[src/rtl/nop_link_arbiter.sv]
// nop_link_arbiter: round-robin flit arbiter that locks the link to one requester per packet.
// Define NOP_LINK_ARB_OUTREG_EN to register the output through a 2-entry skid buffer.
`ifndef DATA_WIDTH
`define DATA_WIDTH 32
`endif

module nop_link_arbiter #(
  parameter int unsigned N_REQ = 4
) (
  input  logic                         CDCLK,
  input  logic                         CDRESETn,
  input  logic [N_REQ*`DATA_WIDTH-1:0] REQDATA,
  input  logic [N_REQ-1:0]             REQVALID,
  output logic [N_REQ-1:0]             REQREADY,
  output logic [`DATA_WIDTH-1:0]       OUTDATA,
  output logic                         OUTVALID,
  input  logic                         OUTREADY,
  output logic [N_REQ-1:0]             GRANT,
  output logic                         BUSY
);
  localparam int unsigned DW = `DATA_WIDTH;
  localparam int unsigned PW = $clog2(N_REQ);
  localparam logic [1:0] FT_HEAD   = 2'b01;
  localparam logic [1:0] FT_BODY   = 2'b00;
  localparam logic [1:0] FT_TAIL   = 2'b10;
  localparam logic [1:0] FT_SINGLE = 2'b11;

  typedef enum logic {IDLE, LOCKED} state_t;

  state_t        state_q, state_d;
  logic [PW-1:0] ptr_q, ptr_d;
  logic [PW-1:0] owner_q, owner_d;
  logic          stall_q, stall_d;
  logic [PW-1:0] stall_idx_q, stall_idx_d;

  logic          found;
  logic [PW-1:0] pick, cand;
  logic          sel_en;
  logic [PW-1:0] sel_idx;
  logic [DW-1:0] sel_data, arb_data;
  logic [1:0]    ftype;
  logic          arb_valid, can_accept, xfer;

  function automatic logic [PW-1:0] wrap_inc(input logic [PW-1:0] v);
    return (32'(v) == N_REQ - 1) ? '0 : v + PW'(1);
  endfunction

  always_comb begin
    found = 1'b0;
    pick  = '0;
    cand  = ptr_q;
    for (int unsigned k = 0; k < N_REQ; k++) begin
      if (!found && REQVALID[cand]) begin
        found = 1'b1;
        pick  = cand;
      end
      cand = wrap_inc(cand);
    end
  end

  // An IDLE grant that stalled is pinned so GRANT/OUTDATA cannot move to a newly valid requester.
  always_comb begin
    sel_en  = 1'b0;
    sel_idx = '0;
    if (CDRESETn) begin
      if (state_q == LOCKED) begin
        sel_en  = 1'b1;
        sel_idx = owner_q;
      end else if (stall_q) begin
        sel_en  = 1'b1;
        sel_idx = stall_idx_q;
      end else if (found) begin
        sel_en  = 1'b1;
        sel_idx = pick;
      end
    end
    sel_data = '0;
    for (int unsigned k = 0; k < N_REQ; k++) begin
      if (32'(sel_idx) == k) sel_data = REQDATA[k*DW +: DW];
    end
    arb_valid = sel_en & REQVALID[sel_idx];
    ftype     = sel_data[DW-1:DW-2];
    arb_data  = sel_data;
    if (state_q == IDLE && (ftype == FT_BODY || ftype == FT_TAIL))
      arb_data[DW-1:DW-2] = FT_SINGLE;
    else if (state_q == LOCKED && ftype == FT_HEAD)
      arb_data[DW-1:DW-2] = FT_BODY;
    xfer = arb_valid & can_accept;
  end

`ifdef NOP_LINK_ARB_OUTREG_EN
  logic [DW-1:0] buf_q [2];
  logic          wr_q, rd_q;
  logic [1:0]    cnt_q;
  logic          pop;

  assign can_accept = (cnt_q != 2'd2);
  assign pop        = OUTVALID & OUTREADY;

  always_ff @(posedge CDCLK or negedge CDRESETn) begin
    if (!CDRESETn) begin
      buf_q[0] <= '0;
      buf_q[1] <= '0;
      wr_q     <= 1'b0;
      rd_q     <= 1'b0;
      cnt_q    <= '0;
    end else begin
      if (xfer) begin
        buf_q[wr_q] <= arb_data;
        wr_q        <= ~wr_q;
      end
      if (pop) rd_q <= ~rd_q;
      cnt_q <= cnt_q + {1'b0, xfer} - {1'b0, pop};
    end
  end

  always_comb begin
    OUTVALID = (cnt_q != 2'd0);
    OUTDATA  = buf_q[rd_q];
  end
`else
  assign can_accept = OUTREADY;

  always_comb begin
    OUTVALID = arb_valid;
    OUTDATA  = arb_valid ? arb_data : '0;
  end
`endif

  always_ff @(posedge CDCLK or negedge CDRESETn) begin
    if (!CDRESETn) begin
      state_q     <= IDLE;
      ptr_q       <= '0;
      owner_q     <= '0;
      stall_q     <= 1'b0;
      stall_idx_q <= '0;
    end else begin
      state_q     <= state_d;
      ptr_q       <= ptr_d;
      owner_q     <= owner_d;
      stall_q     <= stall_d;
      stall_idx_q <= stall_idx_d;
    end
  end

  always_comb begin
    state_d     = state_q;
    ptr_d       = ptr_q;
    owner_d     = owner_q;
    stall_d     = (state_q == IDLE) & arb_valid & ~can_accept;
    stall_idx_d = sel_idx;
    case (state_q)
      IDLE: begin
        if (xfer) begin
          if (ftype == FT_HEAD) begin
            state_d = LOCKED;
            owner_d = sel_idx;
          end else begin
            ptr_d = wrap_inc(sel_idx);
          end
        end
      end
      LOCKED: begin
        if (xfer && (ftype == FT_TAIL || ftype == FT_SINGLE)) begin
          state_d = IDLE;
          ptr_d   = wrap_inc(owner_q);
        end
      end
      default: state_d = IDLE;
    endcase
  end

  always_comb begin
    GRANT = '0;
    if (sel_en) GRANT[sel_idx] = 1'b1;
    REQREADY = GRANT & {N_REQ{can_accept}};
    BUSY     = (state_q == LOCKED);
  end

endmodule

[config.mk]
export PLATFORM = asap7
export DESIGN_NAME = nop_link_arbiter
export DESIGN_NICKNAME = d
export VERILOG_FILES = /design/src/rtl/nop_link_arbiter.sv
export SDC_FILE = /design/constraint.sdc
export NUM_CORES = 1
export LEC_CHECK = 0
export BUFFER_PORTS_ARGS = -buffer_cell BUFx2_ASAP7_75t_R
export CORE_ASPECT_RATIO = 1.1
export CORE_MARGIN = 1
export CORE_UTILIZATION = 48
export CORNER = WC
export CTS_CLUSTER_DIAMETER = 15
export DETAILED_ROUTE_END_ITERATION = 8
export PLACE_DENSITY = 0.89
export SYNTH_ARGS = -nofsm -noshare
export SYNTH_HDL_FRONTEND = slang
export SYNTH_SLANG_ARGS = --single-unit
[constraint.sdc]
# times in ps, capacitances in fF
create_clock -name CDCLK -period 1110 [get_ports CDCLK]
set_input_delay 55.5 -clock CDCLK [delete_from_list [all_inputs] [get_ports CDCLK]]
set_output_delay 55.5 -clock CDCLK [all_outputs]
set_load 3 [all_outputs]
## Word-level counts from Yosys, hierarchy flattened

Index checks and enable logic that the tools add are counted.
Widths: inputs -> output; s select.

- Output and inout bits: 42
- Register bits after elaboration: 8
- Word-level logic and storage cells: 101
- Input bits: 135

- Equality and inequality tests: 13
- Add/subtract/negate cells: 5
- $lt $le $gt $ge: 6
- Bitwise gates (word level): 7
- Reductions and logical operators: 16
- Mux-type cells: 49

Operator list:

| kind | count |
|---|---|
| $mux 32 | 5 |
| $mux 2 | 18 |
| $mux 1 | 17 |
| $eq 2x2->1 const B | 8 |
| $lt 2x3->1 const B | 5 |
| $add 2x1->2 const B | 5 |
| $bmux 1 s2 | 5 |
| $logic_and 1x1->1 | 7 |
| $reduce_and 3->1 | 2 |
| $and 1x1->1 | 4 |
| $and 4x4->4 | 1 |
| $eq 2x1->1 const B | 2 |
| $logic_not 2->1 | 2 |
| $mux 4 | 1 |
| $ne 2x2->1 const B | 2 |
| $pmux 2 s2 | 1 |
| $logic_not 1->1 | 3 |
| $demux 1 s2 | 1 |
| $ge 2x1->1 const B | 1 |
| $logic_or 1x1->1 | 2 |
| $ne 2x1->1 const B | 1 |
| $not 1->1 | 2 |
| $pmux 1 s2 | 1 |

## Depth between registers and ports, before layout

Gate-level depths: netlist of the first run.

- Depth after elaboration: 26
- Mapped depth: 11
- Mapped depth without buffers: 9

## Worst setup path after synthesis of the first run

OpenSTA, ideal clock, no wires.

- Path type: register to output
- From: reg ptr_q[1]
- To: out OUTDATA[12]
- Buffers on the path: 1
- Required time: 1,054.5 ps
- Arrival: 577.0 ps
- Setup slack: 477.5 ps
- Cell stages (with the launch flop): 10
- Cell sequence: DFFASRHQNx1 > INVx2 > OA211x2 > OAI21x1 > AOI221x1 > NAND2x1 > NOR2x1 > BUFx4f > AO222x2 > AND2x2

- Word-level cells in the longest chain between the ends: 22
- Elaborated cells between the ends (all ways): 51
- Classes of those cells: add/sub (3); eq/ne (6); mux (34); bitwise (1); reduce/logical (7)

Ends and longest elaborated chain:

| element | line | source |
|---|---|---|
| start, declared | 31 | `logic [PW-1:0] ptr_q, ptr_d;` |
| start signal, assigned | 139 | `ptr_q <= ptr_d;` |
| parallel branches: the longest is 21 deep, another holds $add 2x1->2 | -- |  |
| $mux 32 * | 126 | `OUTDATA = arb_valid ? arb_data : '0;` |
| end, declared | 15 | `` output logic [`DATA_WIDTH-1:0] OUTDATA, `` |

Every way passes the cells marked *. The select of a mux whose other input is x is not followed.

## Final worst setup path of the first run

- From: reg ptr_q[0]
- To: out OUTDATA[18]

Same word-level chain as after synthesis.

==> metrics.yaml, run 1 <==
status: "finished, final reports clean"
die_w_um: 9.94
grt_overflow: 0
grtUsagem2_pct: 23.0
layout_commonest_cell: "BUFx2"
finalHoldViolCount: 0
finalPower_mw: 0.210
io_pins: 177
setup_viol: 0
viasPerCell: 7.04
powerDensity_mw_per_mm2: 4500
cts_sinks: 8
die_h_um: 10.7
p_leak_nw: 546
fin_tns_setup_ps: 0
finalInstanceArea_um2: 46.6
skew_ps: 3.69
path_delay_family: "compound AO/OA/AOI/OAI gates"
worst_pin_slew_ps: 210
place_congestion: 0.610
worstPathRequired_ps: 1055
rows: 32
reg2reg_from: "ptr_q[0]"
multiInputGateArea_um2: 27.3
synthFlopType: "DFFASRHQNx1"
clk_pin_slew_ps: 23
start_kind: "register"
drive_gt1_share_pct: 60.7
min_period_over_period_pct: 86.6
htreeDepth: 1
final_nets: 618
avgSynthCellArea_um2: 0.104
relSlewSlack_pct: 34.4
slowest_delay_ps: 145
seqCellArea_um2: 3.03
slowest_stage: "DFFASRHQNx1"
endpoint_kind: "output port"
placed_cell_area_um2: 46.3
ys_warn_count: 1
diodes: 0
track_usage_pct: 12.0
clockBufferDepth: 2
m4_usage_pct: 6.37
fmax_mhz: 1040
min_period_ps: 962
critical_path_class: "register to output port"
ys_top_cells_by_area: "AND2x2 (21%), AO21x1 (18%), DFFASRHQNx1 (9.1%)"
ir_worst_vdd_uv: 1580
initial_core_util_pct: 48.9
grt_max_degree: 54
synth_seq_cells: 8
drtIter0Drc: 61
final_cell_mix: "BUFx2 (182), AND2x2 (79), AO21x1 (69)"
syn_to_final_growth_pct: 39.8
wl_per_cell_um: 2.03
cts_tree: "done"
crit_chain: "AND2x2 > AOI211x1 > OAI21x1 > AO221x2 > AO21x2 > AOI211x1 > BUFx2 > AND2x2 > BUFx2"
yosysTopAreaCellShare_pct: 20.8
drc: 0
root_buffer: "BUFx2"
portBuffers: 176
rsz0062_at_grt: "false"
vias: 3838
finalWirelength_mm: 1.10
finalMaxSlewViolations: 0
dieArea_um2: 107
cp.arrival_ps: 906
path_max_fanout: 35
async_flop_share_pct: 100
dp_hpwl_um: 891
cts_setup_buffers: 0
path_buf_inv: 2
hold_class: "primary input to async pin"
clock_latency_ps: 54
m3_usage_pct: 23.8
core-area_um2: 68.1
grt_pass1_wl_mm: 1.69
syn_area_um2: 33.3
rrSetupSlack_ps: 257
top_usage_layer: "M3"
yosys.area.top_type: "AND2x2"
first_global_vias: 3708
holdBufCountCts: 0
cts_resized: 0
numCtsBuffers: 3
fillCellCount: 381
syn_inst: 320
synth_cell_types: 33
drtAntennaViolNets: 0
yosysSeqAreaShare_pct: 9.11
cp-startpoint: "ptr_q[0]"
drtPass1Iterations: 4
drv_cap: 0
[per-stage QoR]
step,utilization (%),cells,hold slack [ps],worst slack (ps)
floorplan,-,327,27.3,477
global placement,68.0,542,89.8,247
detailed placement,68.0,542,90.6,220
CTS,68.3,545,28.9,159
global route,68.3,545,31.9,113
finish,68.3,545,28.7,148
[path summary, 6_finish.rpt]
kind                                   to  cells past startpoint
min                              ptr_q[1]                      1
max in group asynchronous  stall_idx_q[0]                      1
min reg2reg                    owner_q[0]                      1
min in group CDCLK                stall_q                      3
max                           OUTDATA[18]                      9
max reg2reg                      ptr_q[0]                      9
[logic make-up (layout without fill, tap and decap cells)]
group	after synthesis	after routing	synth area share [%]
flops	8	8	9.11
buf+inv	43	197	8.80
compound gates	134	134	45.6
other cells	1	8	0.131
simple gates	133	133	35.9
xor+xnor	1	1	0.482
[sequential cells by signal, indices dropped and copies added (netlist names)]
register and cells:
owner_q 2, ptr_q 2, stall_idx_q 2, BUSY 1, stall_q 1
[cell usage after synthesis (5+ instances only)]
cell         number
AND2x2           79
AND3x1           23
AO21x1           69
AO222x2          12
AO22x1           20
AOI211x1          5
BUFx2            23
DFFASRHQNx1       8
INVx1            12
NAND2x1           9
NOR2x1            6
OA21x2            5
[per-layer routing]
layer | routed length [µm] | share of wire [%]
M7 | 0 | 0
M6 | 0 | 0
M5 | 108 | 9.8
M4 | 162 | 15
M3 | 491 | 44
M2 | 342 | 31
[report_power, final]
group	internal, mW	switching [mW]
Sequential	0.0106	0.00576
Combinational	0.0938	0.0946
Clock	0.00214	0.00208
Total	0.107	0.102
[layout make-up]
class | count | area share (%)
Clock buffer | 3 | 0.470
Inverter | 14 | 1.38
Multi-Input combinational cell | 268 | 58.7
Sequential cell | 8 | 6.51
Tap cell | 64 | 4.01
Tie cell | 8 | 0.752
Timing Repair Buffer | 180 | 28.2
(Power assumes the default switching activity.)
==> run 2: changes to the inputs <==
- BUFFER_PORTS_ARGS: -buffer_cell BUFx2_ASAP7_75t_R -> default
- CORE_UTILIZATION: 48 -> 60
- DONT_BUFFER_PORTS: default -> 1
- PLACE_DENSITY: 0.89 -> 0.78
==> metrics.yaml, run 2 (same netlist as run 1, synthesis figures left out) <==
status: "finished, final reports clean"
htreeDepth: 1  # unchanged
drv_cap: 0  # unchanged
pre_cts_slack_ps: 322  # +102 ps
final_nets: 445  # -28%
clk_pin_slew_ps: 22  # -2 ps
grt_max_degree: 55  # +1.9%
drtPass1Iterations: 5  # +1
stdcell_count: 364  # -33%
rows: 28  # -13%
fin_tns_setup_ps: 0  # unchanged
grt_overflow: 0  # unchanged
finalInstanceArea_um2: 33.7  # -28%
core-area_um2: 53.5  # -21%
worstPathRequired_ps: 1055  # about the same
finalPower_mw: 0.189  # -9.8%
critical_path_class: "register to output port"
drc: 0  # unchanged
clock_latency_ps: 54  # about the same
die_w_um: 9.10  # -8.4%
cts_sinks: 8  # unchanged
diodes: 0  # unchanged
final_cell_mix: "AND2x2 (79), AO21x1 (69), AND3x1 (23)"
layout_commonest_cell: "AND2x2"
wl_per_cell_um: 2.60  # +28%
hold_class: "primary input to register"
fmax_mhz: 1180  # +13%
final_util_pct: 63.0  # -5.3 points
dieArea_um2: 89.3  # -16%
first_global_vias: 2953  # -20%
cts_resized: 0  # unchanged
p_leak_nw: 348  # -36%
min_period_over_period_pct: 76.6  # -10 points
io_pins: 177  # unchanged
drtIter0Drc: 64  # +4.9%
drive_gt1_share_pct: 38.3  # -22 points
die_h_um: 9.81  # -8.6%
setup_viol: 0  # unchanged
rsz0062_at_grt: "false"
worst_pin_slew_ps: 210  # -0.0402 ps
holdWs_ps: 13.7  # -15.0 ps
finalMaxSlewViolations: 0  # unchanged
largestRegisters: "owner_q (2), ptr_q (2), stall_idx_q (2)"
root_buffer: "BUFx2"
syn_to_final_growth_pct: 1.23
dp_hpwl_um: 762  # -15%
track_usage_pct: 12.7  # +0.65 points
endpoint_kind: "output port"
dp.cells: 359  # -34%
place_congestion: 0.603  # -1.0%
fin_ws_ps: 260  # +112 ps
ir_worst_vdd_uv: 1070  # -32%
min_period_ps: 850  # -112 ps
cp.arrival_ps: 794  # -112 ps
numCtsBuffers: 3  # unchanged
grt_pass1_wl_mm: 1.45  # -14%
path_max_fanout: 34  # -2.9%
drtAntennaViolNets: 0  # unchanged
viasPerCell: 8.69  # +23%
initial_core_util_pct: 62.3  # +13 points
placed_cell_area_um2: 33.3  # -28%
skew_ps: 3.06  # -0.633 ps
clockBufferDepth: 2  # unchanged
powerDensity_mw_per_mm2: 5610  # +25%
finalHoldViolCount: 0  # unchanged
finalWirelength_um: 947  # -14%
start_kind: "register"
vias: 3163  # -18%
portBuffers: 0  # -100%
relSlewSlack_pct: 34.5  # about the same
cts_tree: "done"
run 2: cell types whose count changed in the layout (fill, tap and decap cells not counted):
cell     previous run  this run
BUFx3               1         2
BUFx2             182         8
AO221x2             1         0
AO221x1             1         2
run 2: critical path, cell delays in order (launching register included):
cell and delay [ps]:
DFFASRHQNx1 148, NOR2x1 60, NAND2x1 27, AO21x1 34, AND4x1 64, AO21x1 42
AO21x2 97, AOI211x1 109, BUFx3 87, AND2x2 62
run 2: report_power, final:
| group | switching [mW] | internal (mW) |
|---|---|---|
| registers | 0.00581 | 0.0106 |
| logic | 0.0879 | 0.0802 |
| clock network | 0.00204 | 0.00214 |
| total | 0.0957 | 0.0929 |
run 2: layer usage:
metal / wire [µm] / vias up / track usage [%]
M7: 0 / - / 0
M6: 0 / 0 / 0
M5: 102 / 0 / 7.28
M4: 178 / 107 / 8.35
M3: 405 / 381 / 23.0
M2: 260 / 1531 / 24.0
M1: - / 1144 / -
run 2: path summary, 6_finish.rpt:
kind,from,endpoint,slack [ps],depth (start not counted)
max,ptr_q[0],OUTDATA[0],260,9
min,OUTREADY,stall_q,14,2
max reg2reg,ptr_q[0],owner_q[0],392,10
min reg2reg,owner_q[0],owner_q[0],114,1
max in group asynchronous,CDRESETn,owner_q[1],1066,2
min in group asynchronous,CDRESETn,ptr_q[1],23,2
run 2: final cells by class:
cell class / instances / area [µm²]
multi-input cells: 268 / 27.3
tie cells: 8 / 0.350
fillers: 305 / 19.8
clock buffers: 3 / 0.219
well taps: 56 / 1.63
flip-flops and latches: 8 / 3.03
repair buffers: 7 / 0.539
inverters: 14 / 0.642
run 2: what timing repair did:
action | CTS | global route
hold endpoints to repair | 8 | 0
setup buffers | 0 | 0
hold buffers | 2 | 0
==> run 3: changes to the inputs <==
- CORE_UTILIZATION: 60 -> 58
- PLACE_DENSITY: 0.78 -> 0.79
- clock period: 1110 -> 700 ps (I/O delays scaled with it)
==> metrics.yaml, run 3 (same netlist as run 1, synthesis figures left out) <==
status: "finished, final reports clean"
diodes: 0  # unchanged
place_congestion: 0.590  # -2.2%
finalInstanceArea_um2: 35.7  # +5.9%
htreeDepth: 1  # unchanged
finalPower_mw: 0.323  # +71%
die_h_um: 9.95  # +1.4%
drc: 0  # unchanged
rrSetupSlack_ps: 66  # -326 ps
crit_end: "OUTDATA[23]"
ir_worst_vdd_uv: 2700  # +150%
p_leak_nw: 381  # +9.5%
largestRegisters: "owner_q (2), ptr_q (2), stall_idx_q (2)"
skew_ps: 3.40  # +0.338 ps
root_buffer: "BUFx2"
io_pins: 177  # unchanged
start_kind: "register"
cp.arrival_ps: 647  # -147 ps
final_cell_mix: "AND2x2 (79), AO21x1 (69), AND3x1 (23)"
worst_pin_slew_ps: 139  # -70.4 ps
relSlewSlack_pct: 56.5  # +22 points
grt_overflow: 0  # unchanged
wl_per_cell_um: 2.61  # +0.18%
final_nets: 465  # +4.5%
endpoint_kind: "output port"
drtIter0Drc: 67  # +4.7%
reg2reg_from: "ptr_q[0]"
pwr-share-seq_pct: 7.7  # -1.0 points
dp_hpwl_um: 779  # +2.3%
powerDensity_mw_per_mm2: 9060  # +62%
p_sw_mw: 0.160  # +67%
numCtsBuffers: 3  # unchanged
cp-startpoint: "ptr_q[0]"
syn_to_final_growth_pct: 7.18
fmax_mhz: 1470
r2r-end: "owner_q[0]"
drtAntennaViolNets: 0  # unchanged
finalWirelength_mm: 1.01  # +6.2%
critical_path_class: "register to output port"
core-area_um2: 56.2  # +5.2%
wl_m4_um: 181  # +1.7%
path_max_fanout: 26  # -24%
drv_cap: 0  # unchanged
dieArea_um2: 91.7  # +2.7%
clockBufferDepth: 2  # unchanged
placed_cell_area_um2: 34.2  # +2.7%
clk_pin_slew_ps: 25  # +4 ps
finalMaxSlewViolations: 0  # unchanged
grt_pass1_wl_mm: 1.47  # +1.7%
drtPass1Iterations: 4  # -1
viasPerCell: 8.48  # -2.4%
min_period_over_period_pct: 97.5
netSwitchingFraction_pct: 49.4  # -1.2 points
cts_sinks: 8  # unchanged
pre_cts_slack_ps: 55.8  # -266 ps
setup_viol: 0  # unchanged
drive_gt1_share_pct: 42.4  # +4.1 points
rows: 29  # +3.6%
initial_core_util_pct: 59.2  # -3.1 points
fin_ws_ps: 17.8  # -242 ps
wl_m2_um: 280  # +7.7%
clock_latency_ps: 57  # +3 ps
holdWs_ps: 8.62  # -5.08 ps
first_global_vias: 3117  # +5.6%
route.m3.wl_um: 433  # +6.9%
rr_worst_depth: 9  # -1
die_w_um: 9.22  # +1.3%
min_period_ps: 682
portBuffers: 0  # unchanged
track_usage_pct: 12.3  # -0.32 points
top_layer_used: "M5"
grt_max_degree: 40  # -27%
clkPwrFrac_pct: 2.3  # about the same
finalHoldViolCount: 0  # unchanged
vias: 3274  # +3.5%
cts_tree: "done"
power.internal_mw: 0.163  # +76%
combinationalPowerShare_pct: 90.0  # +0.9 points
layout_commonest_cell: "AND2x2"
hold_class: "primary input to register"
worstPathRequired_ps: 665  # -389 ps
[run 3: cell types whose count changed in the layout (fill, tap and decap cells not counted)]
| cell | delta |
|---|---|
| BUFx4 | +1 |
| BUFx4f | +4 |
| NOR2x1 | -1 |
| NOR2x2 | +1 |
| BUFx6f | +1 |
| BUFx10 | +1 |
| BUFx2 | +13 |
[run 3: critical path, cell delays in order (launching register included)]
cell and delay (ps):
DFFASRHQNx1 128, INVx2 31, AND2x2 41, OR4x1 58, AO21x1 51, AO21x1 58
AO32x1 64, AOI211x1 40, BUFx4f 60, AND2x2 51
[run 3: final cells by class]
type                       instances  area [µm²]
sequential                         8        3.03
fill                             329        20.5
clock buffer                       3       0.219
inverter                          14       0.642
tap                               58        1.69
timing repair buffer              27        2.41
multi-input combinational        268        27.4
tie                                8       0.350
[run 3: worst min path at each step]
stage | startpoint | end | slack, ps | cells past startpoint
after CTS | OUTREADY | stall_q | 9 | 3
after global routing | OUTREADY | stall_q | 7 | 3
after detailed placement | CDRESETn | stall_idx_q[1] | 7 | 0
after floorplan | CDRESETn | BUSY | 7 | 0
final | OUTREADY | stall_q | 9 | 3
after global placement | CDRESETn | stall_idx_q[1] | 7 | 0
[run 3: power by group through the flow]
stage | clock, mW | sequential (mW) | combinational [mW]
6_report | 0.00735 | 0.0250 | 0.291
5_1_grt | 0.00790 | 0.0255 | 0.303
2_1_floorplan | 0 | 0.0214 | 0.259
3_3_place_gp | 0 | 0.0253 | 0.270
4_1_cts | 0.00741 | 0.0253 | 0.276
3_5_place_dp | 0 | 0.0255 | 0.273
[run 3: metrics by stage]
step | cells | util [%] | TNS [ps]
after detailed placement | 372 | 60.9 | 0
final | 386 | 63.5 | 0
after CTS | 380 | 62.1 | 0
after global routing | 386 | 63.5 | -19.8
after global placement | 372 | 60.9 | 0
after floorplan | 327 | - | 0
[run 3: routing by layer]
| layer | track usage [%] | vias to the layer above |
|---|---|---|
| M5 | 7.19 | 0 |
| M7 | 0 | - |
| M2 | 22.4 | 1574 |
| M4 | 7.42 | 126 |
| M3 | 23.8 | 390 |
| M6 | 0 | 0 |
| M1 | - | 1184 |
[run 3: what timing repair did]
action                                  in CTS  in global routing
resized for setup                            4                  6
hold buffers                                 5                  0
gates cloned                                 0                  2
hold endpoints to repair                    10                  0
endpoints found under the setup margin      20                 33
pin swaps                                    1                  1
setup buffers                                0                  4
